`src/rtl/drum_arbiter.sv`:
```
// -----------------------------------------------------------------------------
// drum_arbiter
//
// Shares one DRUM approximate multiplier between two requesters. A requester
// offers a signed operand pair; the arbiter grants one requester at a time,
// latches its operands, computes the approximate product in one cycle and then
// holds the result until the owning requester accepts it.
//
// Ports
//   clk, rst               clock, asynchronous active-high reset
//   s0_valid/s0_ready      requester 0 operand handshake
//   s0_a, s0_b             requester 0 signed operands (N and M bits)
//   s1_valid/s1_ready      requester 1 operand handshake
//   s1_a, s1_b             requester 1 signed operands (N and M bits)
//   r0_valid/r0_ready      requester 0 result handshake
//   r0_data                requester 0 product (N+M bits, 0 when not owner)
//   r1_valid/r1_ready      requester 1 result handshake
//   r1_data                requester 1 product (N+M bits, 0 when not owner)
//   busy                   high whenever an operation is in flight
//   ops_done               wrapping count of delivered results
//
// Also contains the helper modules drum_trunc and drum that implement the
// approximate multiplier itself.
// -----------------------------------------------------------------------------

// -----------------------------------------------------------------------------
// drum_trunc
//
// Reduces an unsigned magnitude to its K most significant bits, counted from
// the leading one, and forces the lowest kept bit to 1 so the truncation error
// is centred rather than always negative. Magnitudes below 2^K pass unchanged.
//
// Ports
//   mag    unsigned magnitude
//   trunc  truncated magnitude, same scale as mag
// -----------------------------------------------------------------------------
module drum_trunc #(
  parameter int W = 8,
  parameter int K = 3
) (
  input  logic [W-1:0] mag,
  output logic [W-1:0] trunc
);

  localparam int LW = (W > 1) ? $clog2(W) : 1;

  logic [LW-1:0] lead;
  logic [LW-1:0] shift;

  // Leading-one position; the highest set bit wins because it is written last.
  always_comb begin
    lead = '0;
    for (int i = 0; i < W; i++) begin
      if (mag[i]) begin
        lead = LW'(i);
      end
    end
  end

  // Keep K bits starting at the leading one, set the lowest of them, and put
  // the value back at its original scale.
  always_comb begin
    shift = '0;
    trunc = mag;
    if (int'(lead) >= K) begin
      shift = lead - LW'(K - 1);
      trunc = ((mag >> shift) | W'(1)) << shift;
    end
  end

endmodule

// -----------------------------------------------------------------------------
// drum
//
// Combinational DRUM approximate signed multiplier. Signs are stripped with a
// ones-complement (bitwise invert), the magnitudes are truncated by
// drum_trunc, multiplied exactly, and the sign is re-applied by inverting the
// product again. The ones-complement handling is deliberate: it matches the
// reference DRUM behaviour bit for bit.
//
// Ports
//   a  signed operand, N bits
//   b  signed operand, M bits
//   r  approximate product, N+M bits
// -----------------------------------------------------------------------------
module drum #(
  parameter int K = 3,
  parameter int N = 8,
  parameter int M = 8
) (
  input  logic [N-1:0]   a,
  input  logic [M-1:0]   b,
  output logic [N+M-1:0] r
);

  logic           sign;
  logic [N-1:0]   mag_a;
  logic [M-1:0]   mag_b;
  logic [N-1:0]   trunc_a;
  logic [M-1:0]   trunc_b;
  logic [N+M-1:0] prod;

  assign sign  = a[N-1] ^ b[M-1];
  assign mag_a = a[N-1] ? ~a : a;
  assign mag_b = b[M-1] ? ~b : b;

  drum_trunc #(.W(N), .K(K)) u_trunc_a (
    .mag   (mag_a),
    .trunc (trunc_a)
  );

  drum_trunc #(.W(M), .K(K)) u_trunc_b (
    .mag   (mag_b),
    .trunc (trunc_b)
  );

  // Both magnitudes have a clear top bit, so the zero-extended product fits.
  assign prod = {{M{1'b0}}, trunc_a} * {{N{1'b0}}, trunc_b};
  assign r    = sign ? ~prod : prod;

endmodule

// -----------------------------------------------------------------------------
// drum_arbiter (top)
// -----------------------------------------------------------------------------
module drum_arbiter #(
  parameter int K = 3,
  parameter int N = 8,
  parameter int M = 8
) (
  input  logic           clk,
  input  logic           rst,
  input  logic           s0_valid,
  output logic           s0_ready,
  input  logic [N-1:0]   s0_a,
  input  logic [M-1:0]   s0_b,
  input  logic           s1_valid,
  output logic           s1_ready,
  input  logic [N-1:0]   s1_a,
  input  logic [M-1:0]   s1_b,
  output logic           r0_valid,
  input  logic           r0_ready,
  output logic [N+M-1:0] r0_data,
  output logic           r1_valid,
  input  logic           r1_ready,
  output logic [N+M-1:0] r1_data,
  output logic           busy,
  output logic [15:0]    ops_done
);

  typedef enum logic [1:0] {
    IDLE,
    CALC,
    HOLD
  } state_t;

  state_t state;
  state_t next_state;

  logic           prio;
  logic           id;
  logic [N-1:0]   op_a;
  logic [M-1:0]   op_b;
  logic [N+M-1:0] res;
  logic [N+M-1:0] drum_out;

  logic grant_any;
  logic grant_id;
  logic accept;
  logic result_taken;

  // The single shared multiplier only ever sees the latched operands, so its
  // output is independent of whatever the requesters drive after the grant.
  drum #(.K(K), .N(N), .M(M)) u_drum (
    .a (op_a),
    .b (op_b),
    .r (drum_out)
  );

  // Grant selection: a lone requester always wins; a tie is broken by prio,
  // which points at the requester that was not served last.
  assign grant_any = s0_valid | s1_valid;
  assign grant_id  = (s0_valid & s1_valid) ? prio : s1_valid;

  // In IDLE the granted requester's ready is high whenever its valid is high,
  // so a grant is always a completed handshake.
  assign accept       = (state == IDLE) && grant_any;
  assign result_taken = (state == HOLD) && (id ? r1_ready : r0_ready);

  // State register.
  always_ff @(posedge clk or posedge rst) begin
    if (rst) begin
      state <= IDLE;
    end else begin
      state <= next_state;
    end
  end

  // Next-state logic: CALC always lasts one cycle, HOLD waits for the owner.
  always_comb begin
    next_state = state;
    case (state)
      IDLE: begin
        if (grant_any) begin
          next_state = CALC;
        end
      end
      CALC: begin
        next_state = HOLD;
      end
      HOLD: begin
        if (result_taken) begin
          next_state = IDLE;
        end
      end
      default: begin
        next_state = IDLE;
      end
    endcase
  end

  // Outputs. Ready is additionally masked by rst because the state register
  // already reads IDLE during reset and would otherwise let a grant show.
  always_comb begin
    s0_ready = 1'b0;
    s1_ready = 1'b0;
    r0_valid = 1'b0;
    r1_valid = 1'b0;
    r0_data  = '0;
    r1_data  = '0;
    busy     = (state != IDLE);
    case (state)
      IDLE: begin
        s0_ready = grant_any && !grant_id && !rst;
        s1_ready = grant_any &&  grant_id && !rst;
      end
      HOLD: begin
        r0_valid = !id;
        r1_valid =  id;
        r0_data  = id ? '0 : res;
        r1_data  = id ? res : '0;
      end
      default: begin
      end
    endcase
  end

  // Operand and owner capture on the grant handshake.
  always_ff @(posedge clk or posedge rst) begin
    if (rst) begin
      op_a <= '0;
      op_b <= '0;
      id   <= 1'b0;
    end else if (accept) begin
      op_a <= grant_id ? s1_a : s0_a;
      op_b <= grant_id ? s1_b : s0_b;
      id   <= grant_id;
    end
  end

  // Result register: written only in CALC so it stays frozen through HOLD.
  always_ff @(posedge clk or posedge rst) begin
    if (rst) begin
      res <= '0;
    end else if (state == CALC) begin
      res <= drum_out;
    end
  end

  // Fairness pointer and completion counter move only when a result is taken.
  always_ff @(posedge clk or posedge rst) begin
    if (rst) begin
      prio     <= 1'b0;
      ops_done <= '0;
    end else if (result_taken) begin
      prio     <= !id;
      ops_done <= ops_done + 16'd1;
    end
  end

endmodule

```
`config.mk`:
```
export PLATFORM = asap7
export DESIGN_NAME = drum_arbiter
export DESIGN_NICKNAME = d
export VERILOG_FILES = /design/src/rtl/drum_arbiter.sv
export SDC_FILE = /design/constraint.sdc
export NUM_CORES = 1
export LEC_CHECK = 0
export BUFFER_PORTS_ARGS = -buffer_cell BUFx2_ASAP7_75t_R
export CAP_MARGIN = 25
export CORE_UTILIZATION = 50
export CORNER = BC
export DETAILED_ROUTE_END_ITERATION = 7
export PLACE_DENSITY = 0.7
export SLEW_MARGIN = 20
export SYNTH_ARGS = -nofsm -noshare
export SYNTH_HDL_FRONTEND = slang
export SYNTH_HIERARCHICAL = 1
export SYNTH_MINIMUM_KEEP_SIZE = 0
export SYNTH_SLANG_ARGS = --single-unit
```
`constraint.sdc`:
```
# times in ps, capacitances in fF
create_clock -name clk -period 770 [get_ports clk]
set_input_delay 231 -clock clk [delete_from_list [all_inputs] [get_ports clk]]
set_output_delay 231 -clock clk [all_outputs]
set_load 5 [all_outputs]
```
==> impl_metrics.ini, run 1 <==
[logic_synthesis]
synth_cell_types = 37
seq_area_frac_synth = 0.245
ys_top_cells_by_count = INVx1, AND2x2, NOR2x1, DFFASRHQNx1, XNOR2x2
syn_avg_cell_area_um2 = 0.126
synth_top_area_share = 0.245
synthArstFlopShare = 1.00
netlist_area_um2 = 80.4
synth_area_leaders = DFFASRHQNx1, XNOR2x2, FAx1
synth_ff_type = DFFASRHQNx1
yosysMostFrequentCell = INVx1
synth_cells = 638
ys_seq_elements = 52
ys_warn_count = 35
yosys.area.top_type = DFFASRHQNx1

[place]
gp_congestion = 0.565
dp_hpwl_mm = 1.09
numPortBuffers = 90

[timing]
skew_ps = 3.59
min_period_ps = 653
hold_viol = 0
tns_ps = 0
rsz0062_at_grt = no
max_freq_ghz = 1.53
maxSlewViolCount = 0
relSlewSlack = 0.318
period_share = 0.848
worst_pin_slew_ps = 218
final-setup-viol-count = 0

[die]
io_pins = 91
core_um2 = 157
die-area_um2 = 216
initial_core_util = 0.513
rows = 46
die_x_um = 14.7
die_y_um = 14.7

[min_path]
holdPathEnd = ops_done[6]
min_from = ops_done[6]
holdCritPathClass = register to register
hold_depth = 2

[cts]
cts_sinks = 52
cts_buffers = 5
htree_levels = 2
cts-root-buf = BUFx4
hold_buffers = 0
cts_buffer_depth = 2
cts_tree = done
cts_resized = 0
clk_pin_slew_ps = 22
postCtsSetupRepairBufs = 0
insertion_delay_ps = 46

[global_route]
grt_use_m4 = 0.0274
grt.overflow.total = 0
grtUsagem3 = 0.162
grt_max_degree = 53
grt_pass1_wl_mm = 2.25
m2_usage = 0.171
gr-usage-all-layers = 0.0775
first_global_vias = 5146
busiest_layer = M2

[detailed_routing]
vias_per_cell = 6.19
drtPass1Iterations = 3
drc = 0
wirelength_mm = 1.29
drt-initial-drc-count = 155
post_drt_wl_per_cell_um = 1.51
num_vias = 5282
ant_nets = 0

[worst_setup_path]
path_cells = INVx1 -> XOR2x2 -> NOR2x1 -> AND3x1 -> OA21x2 -> AO31x2 -> OA211x2 -> AND2x2 -> FAx1 -> INVx1 -> FAx1 -> INVx1 -> FAx1 -> INVx1 -> FAx1 -> OR2x2 -> OA211x2 -> OA21x2 -> OA31x2 -> OR4x1 -> AO21x2 -> XNOR2x1 -> OA21x2
reg2reg_depth = 23
crit_fanout = 18
slowest_delay_ps = 77
endpoint_kind = register
required_ps = 802
critical-path-top-delay-family = adder cells
r2r_end = res[14]
r2r_start = op_a[7]
critical_path_class = register to register
crit_slowest_cell = FAx1
critPathBufInv = 4
r2r_setup_slack_ps = 117
worst_setup_path_start_kind = register
critical_path_arrival_ps = 685

[cells_and_area]
fillers = 870
fin_nets = 835
drive_gt1_frac = 0.417
area_growth_pct = 12.1
n_antenna_cell = 0

[outcome]
status = finished, final reports clean

[run]
drv_cap = 0
-- area by class of cell --
class                   count  area, um^2  share of cell area
inverters                 101        4.43              0.0492
clock inverters             2       0.175             0.00194
clock buffers               6       0.583             0.00647
well taps                  92        2.68              0.0298
multi-input cells         450        53.3               0.591
flip-flops and latches     52        19.7               0.219
repair buffers             91        6.65              0.0738
tie cells                  60        2.62              0.0291
-- cell families (layout without fill, tap and decap cells) --
| group | Yosys count | in the layout | share of synthesized area |
|---|---|---|---|
| AND/OR/NAND/NOR | 224 | 224 | 0.247 |
| flip-flops | 52 | 52 | 0.245 |
| AO/OA/AOI/OAI | 96 | 96 | 0.138 |
| adder cells (fa/ha/maj) | 45 | 45 | 0.106 |
| other | 2 | 60 | 0.00109 |
| XOR/XNOR | 85 | 85 | 0.171 |
| buffers and inverters | 134 | 200 | 0.0914 |
-- layer usage --
layer	share of wire	wire, um	vias up
M2	0.38	488	2935
M5	0.023	30	0
M4	0.092	119	37
M1	-	-	2085
M7	0	0	-
M3	0.50	649	225
M6	0	0	0
-- worst register-to-register path, stage by stage, from the launching register on --
cell and delay, ps:
DFFASRHQNx1 47, INVx1 30, XOR2x2 49, NOR2x1 19, AND3x1 24, OA21x2 20, AO31x2 16, OA211x2 27
AND2x2 21, FAx1 28, INVx1 14, FAx1 31, INVx1 14, FAx1 53, INVx1 12, FAx1 77
OR2x2 25, OA211x2 27, OA21x2 15, OA31x2 20, OR4x1 27, AO21x2 19, XNOR2x1 9, OA21x2 16
-- how the worst max path moves through the flow --
stage,to,cells past startpoint,startpoint
2_1_floorplan,s0_ready,2,rst
3_3_place_gp,res[15],25,op_b[7]
3_5_place_dp,res[14],23,op_a[7]
4_1_cts,res[14],23,op_b[7]
5_1_grt,res[14],23,op_a[7]
6_report,res[14],23,op_a[7]
-- per-stage QoR --
step	instances	hold slack, ps	instance area [um^2]	setup slack (ps)	utilization
finish	854	46.3	90.1	117	0.574
global route	854	48.7	90.1	83.5	0.574
CTS	854	46.4	90.1	112	0.574
detailed placement	846	45.4	89.4	117	0.570
global placement	846	45.5	89.4	129	0.570
floorplan	696	48.3	83.0	153	-
-- state kept, by name, indices dropped and copies added, names as in the netlist --
| name | cells |
|---|---|
| op_b | 8 |
| id | 1 |
| prio | 1 |
| res | 16 |
| ops_done | 16 |
| state | 2 |
| op_a | 8 |
-- cells in the final DEF, fill, tap and decap left out, types with 3 or more instances in the layout --
cell type / synthesis / routed
BUFx4: 0 / 5
AOI21x1: 3 / 3
TIEHIx1: 1 / 52
OA21x2: 34 / 34
OR3x1: 16 / 16
TIELOx1: 1 / 8
BUFx2: 20 / 91
MAJx2: 9 / 9
AND2x2: 75 / 75
OR4x1: 7 / 7
FAx1: 36 / 36
XNOR2x1: 11 / 11
OAI21x1: 7 / 7
OA211x2: 5 / 5
NAND2x1: 34 / 34
AND3x1: 10 / 10
OR2x2: 13 / 13
XNOR2x2: 48 / 48
AO221x1: 16 / 16
AO21x1: 19 / 19
NOR2x1: 64 / 64
DFFASRHQNx1: 52 / 52
XOR2x2: 26 / 26
INVx1: 100 / 100
Power of run 1 is left out: the tool's default activity adds up to more than one toggle a clock period on the data nets, which glitch-free logic cannot reach.
==> run 2, diff against run 1 <==
--- a/config.mk
+++ b/config.mk
@@ -5,12 +5,13 @@
 export SDC_FILE = /design/constraint.sdc
 export NUM_CORES = 1
 export LEC_CHECK = 0
+export ABC_AREA = 1
 export BUFFER_PORTS_ARGS = -buffer_cell BUFx2_ASAP7_75t_R
 export CAP_MARGIN = 25
 export CORE_UTILIZATION = 50
 export CORNER = BC
 export DETAILED_ROUTE_END_ITERATION = 7
-export PLACE_DENSITY = 0.7
+export PLACE_DENSITY = 0.72
 export SLEW_MARGIN = 20
 export SYNTH_ARGS = -nofsm -noshare
 export SYNTH_HDL_FRONTEND = slang
==> constraint.sdc (replaced) <==
# times in ps, capacitances in fF
create_clock -name clk -period 540 [get_ports clk]
set_input_delay 162 -clock clk [delete_from_list [all_inputs] [get_ports clk]]
set_output_delay 162 -clock clk [all_outputs]
set_load 5 [all_outputs]
==> run 2 against run 1 <==
Effect of this change: the flow now finishes with violations (negative setup slack); final cell count rose by 23%; global-route usage rose by 0.15 points; synthesized area rose by 8.5%; final area rose by 19%; first-iteration DRC count fell by 17%; clock skew rose by 1.8 ps; critical path depth rose by 6; worst setup slack got worse by 140 ps; non-clock buffer count rose by 102; critical endpoint is now res[15]; register-to-register slack got worse by 140 ps; flip-flop and latch count did not move; synthesized cell count rose by 14%.
==> impl_metrics.ini, run 2 <==
[timing]
rsz0062_at_grt = yes
maxSlewViolCount = 0
setup_ws_ps = -24.5
skew_ps = 5.43
finalHoldWorstSlack_ps = 43.7
max_freq_ghz = 1.77
final-setup-viol-count = 7
worst_pin_slew_ps = 205
period_share = 1.05
min_period_ps = 565
tns_ps = -121
hold_viol = 0
relSlewSlack = 0.359

[logic_synthesis]
syn_avg_cell_area_um2 = 0.120
netlist_area_um2 = 87.2
ys_warn_count = 35
ys_top_cells_by_count = INVx1, NOR2x1, XOR2x2, AND2x2, NAND2x1
yosys.area.top_type = DFFASRHQNx1
synth_cell_types = 32
synth_cells = 725
synth_top_area_share = 0.226
yosysMostFrequentCell = INVx1
synthArstFlopShare = 1.00
seq_area_frac_synth = 0.226
synth_area_leaders = DFFASRHQNx1, XOR2x2, FAx1
ys_seq_elements = 52
synth_ff_type = DFFASRHQNx1

[cts]
cts_tree = done
cts_sinks = 52
cts_buffers = 5
insertion_delay_ps = 47
htree_levels = 2
hold_buffers = 0
cts-root-buf = BUFx4
cts_buffer_depth = 2
clk_pin_slew_ps = 24

[place]
numPortBuffers = 90
dp_hpwl_mm = 1.19
dp.cells = 1011
gp_congestion = 0.552

[detailed_routing]
num_vias = 5933
drtPass1Iterations = 4
drt-initial-drc-count = 129
post_drt_wl_per_cell_um = 1.35
wirelength_mm = 1.42
m2_length_um = 567
vias_per_cell = 5.67
drc = 0
ant_nets = 0
wl_m3_um = 695
wl_m4_um = 115
topRoutingLayerUsed = M5

[cells_and_area]
fin_nets = 1024
final_common_cell = INVx1
reg_top3 = ops_done x16, res x16
mostFrequentLayoutCells = INVx1, BUFx3, BUFx2, NOR2x1, XOR2x2
drive_gt1_frac = 0.409
n_antenna_cell = 0
area_growth_pct = 23.2
layout.cells.non_filler = 1047
post-route-util = 0.629

[die]
rows = 48
die_x_um = 15.2
initial_core_util = 0.511
die-area_um2 = 231
core_um2 = 171
io_pins = 91
die_y_um = 15.2

[worst_setup_path]
required_ps = 573
slowest_delay_ps = 45
crit_fanout = 7
crit_slowest_cell = DFFASRHQNx1
critical_path_class = register to register
endpoint_kind = register
worst_setup_path_start_kind = register
critical_path_arrival_ps = 597

[min_path]
holdCritPathClass = register to register

[global_route]
gr-usage-all-layers = 0.0790
grt_pass1_wl_mm = 2.49
grt_max_degree = 53
first_global_vias = 5803
grt.overflow.total = 0

[run]
drv_cap = 0

[outcome]
violations = negative setup slack
status = complete, but fails checks
run 2: area by class of cell:
class                           instances  area (um^2)
Timing Repair Buffer                  193         16.0
Tie cell                               60         2.62
Fill cell                            1013         63.3
Sequential cell                        52         19.7
Clock inverter                          2        0.204
Multi-Input combinational cell        487         58.2
Inverter                              151         7.10
Clock buffer                            6        0.744
Tap cell                               96         2.80
run 2: timing repair:
| item | CTS | global route |
|---|---|---|
| cloned | 0 | 0 |
| resized for setup | 8 | 7 |
| setup buffers | 19 | 10 |
| pin swaps | 40 | 20 |
| setup endpoints to repair | 9 | 10 |
run 2: cell families (layout without fill, tap and decap cells):
| kind of cell | Yosys count | count (layout) | share of synthesized area |
|---|---|---|---|
| other | 2 | 60 | 0.00100 |
| adders and majority gates | 37 | 37 | 0.0857 |
| DFF | 52 | 52 | 0.226 |
| buffers and inverters | 184 | 352 | 0.114 |
| and+or+nand+nor | 249 | 249 | 0.267 |
| AOI/OAI and AO/OA | 122 | 122 | 0.160 |
| xor gates and xnor gates | 79 | 79 | 0.146 |
run 2: through the flow:
step | worst slack, ps | area (um^2)
6_report | -24.5 | 107
5_1_grt | -49.8 | 107
4_1_cts | -27.2 | 106
3_5_place_dp | -35.8 | 103
3_3_place_gp | -29.1 | 103
2_1_floorplan | -31.2 | 90.3
run 2: path summary, 6_finish.rpt:
kind | from | to | slack [ps] | cells after the start
max | op_b[7] | res[15] | -25 | 29
min reg2reg | ops_done[5] | ops_done[5] | 44 | 1
min | ops_done[5] | ops_done[5] | 44 | 1
max in group asynchronous | rst | res[13] | 357 | 3
min in group asynchronous | rst | op_a[5] | 151 | 3
max reg2reg | op_b[7] | res[15] | -25 | 29
run 2: critical path: cells and delay by family, from the launching register on:
kind	cells	cell delay, ps
AO/OA/AOI/OAI	11	146
adder cells (fa/ha/maj)	5	140
XOR/XNOR	3	82
buffers and inverters	6	81
AND/OR/NAND/NOR	4	52
flip-flops	1	45
run 2: per-layer routing:
metal	vias up	GRT usage
M7	-	0
M6	0	0
M5	0	0.0186
M4	37	0.0211
M3	224	0.161
M2	3176	0.184
M1	2496	-
Power of run 2 is left out for the same reason.
==> run 3, diff against run 2 <==
--- a/config.mk
+++ b/config.mk
@@ -8,10 +8,10 @@
 export ABC_AREA = 1
 export BUFFER_PORTS_ARGS = -buffer_cell BUFx2_ASAP7_75t_R
 export CAP_MARGIN = 25
-export CORE_UTILIZATION = 50
+export CORE_UTILIZATION = 54
 export CORNER = BC
 export DETAILED_ROUTE_END_ITERATION = 7
-export PLACE_DENSITY = 0.72
+export PLACE_DENSITY = 0.77
 export SLEW_MARGIN = 20
 export SYNTH_ARGS = -nofsm -noshare
 export SYNTH_HDL_FRONTEND = slang
==> run 3 against run 2 <==
Effect of this change: via count increased by 2.5%; the run still ends with negative setup slack unresolved; non-clock buffer count decreased by 14; global-route usage increased by 0.90 points; largest cell class unchanged; highest routed layer unchanged; register-to-register slack got worse by 4 ps; final area decreased by 1.4%; maximum frequency decreased by 0.74%; clock skew increased by 0.21 ps; first-iteration DRC count decreased by 33%; worst hold slack got worse by 0.12 ps; count of clock-buffer cells in the layout decreased by 1; utilization increased by 4.6 points.
==> impl_metrics.ini, run 3 (synthesis gave the netlist of run 2 again) <==
[outcome]
status = complete, but fails checks
violations = negative setup slack

[die]
io_pins = 91
die-area_um2 = 216
die_x_um = 14.7
die_y_um = 14.7
initial_core_util = 0.556
core_um2 = 157
rows = 46

[timing]
skew_ps = 5.64
worst_pin_slew_ps = 201
setup_ws_ps = -28.7
max_freq_ghz = 1.76
min_period_ps = 569
hold_viol = 0
period_share = 1.05
maxSlewViolCount = 0
rsz0062_at_grt = yes
finalHoldWorstSlack_ps = 43.6
relSlewSlack = 0.372
final-setup-viol-count = 9

[cts]
cts_tree = done
cts_sinks = 52
clk_pin_slew_ps = 25
cts-root-buf = BUFx4
cts_buffers = 5
insertion_delay_ps = 48
htree_levels = 2
cts_buffer_depth = 2

[detailed_routing]
post_drt_wl_per_cell_um = 1.45
ant_nets = 0
wl_m3_um = 783
drt-initial-drc-count = 87
wl_m4_um = 132
m2_length_um = 531
num_vias = 6084
drtPass1Iterations = 4
vias_per_cell = 5.91
wirelength_mm = 1.49
drc = 0

[worst_setup_path]
critical_path_class = register to register
critical-path-top-delay-family = adder cells
required_ps = 573
endpoint_kind = register
critPathBufInv = 4
timing.critical_path.from = op_b[7]
critical_path_arrival_ps = 602
crit_slowest_cell = FAx1
worst_setup_path_start_kind = register
crit_fanout = 8
r2r_start = op_b[7]
slowest_delay_ps = 47

[cells_and_area]
fillers = 806
reg_top3 = ops_done x16, res x16
final_common_cell = INVx1
drive_gt1_frac = 0.402
seq_area_um2 = 19.7
area_growth_pct = 21.5
multi_input_area_um2 = 58.2
mostFrequentLayoutCells = INVx1, BUFx2, BUFx3, XOR2x2, NOR2x1
post-route-util = 0.675
n_antenna_cell = 0
fin_nets = 1010

[min_path]
min_from = ops_done[5]
holdCritPathClass = register to register

[place]
numPortBuffers = 90
dp_hpwl_mm = 1.28
gp_congestion = 0.552

[global_route]
grt_pass1_wl_mm = 2.56
first_global_vias = 5897
grt_max_degree = 53
gr-usage-all-layers = 0.0880
grt.overflow.total = 0

[run]
drv_cap = 0
==> run 3: cell types whose count changed in the layout (fill, tap and decap cells not counted), sizes merged <==
cell,previous run,this run
BUF,199,184
CKINVDC,0,1
==> run 3: repair_timing <==
action | in CTS | in global routing
setup buffers | 14 | 5
endpoints found under the setup margin | 9 | 10
pin swaps | 27 | 19
hold buffers | 0 | 0
gates resized for setup | 10 | 5
==> run 3: layout make-up <==
class / instances / share of cell area
multi-input combinational: 487 / 0.549
tap: 92 / 0.0253
sequential: 52 / 0.186
tie: 60 / 0.0248
clock inverter: 3 / 0.00509
clock buffer: 5 / 0.00481
inverter: 151 / 0.0670
timing repair buffer: 179 / 0.138
==> run 3: per-layer routing <==
layer | vias to the layer above | track usage | share of wire
M7 | - | 0 | 0
M1 | 2462 | - | -
M3 | 295 | 0.189 | 0.53
M5 | 0 | 0.0209 | 0.030
M4 | 47 | 0.0248 | 0.089
M6 | 0 | 0 | 0
M2 | 3280 | 0.192 | 0.36
==> run 3: path summary, 6_finish.rpt <==
check	endpoint	slack [ps]	depth (start not counted)
setup / recovery	res[15]	-29	26
hold / removal	ops_done[5]	44	1
setup reg to reg	res[15]	-29	26
hold reg to reg	ops_done[5]	44	1
max in group asynchronous	res[10]	356	3
min in group asynchronous	op_a[5]	150	3
==> run 3: metrics by stage <==
stage | cell area [um^2] | setup TNS, ps | instances | worst slack [ps]
after floorplan | 90.3 | -93.3 | 783 | -31.2
after detailed placement | 103 | -259 | 1003 | -40.0
after global placement | 103 | -134 | 1003 | -26.5
final | 106 | -151 | 1029 | -28.7
after global routing | 106 | -354 | 1029 | -51.2
after CTS | 105 | -157 | 1025 | -27.6
Power of run 3 is left out for the same reason.
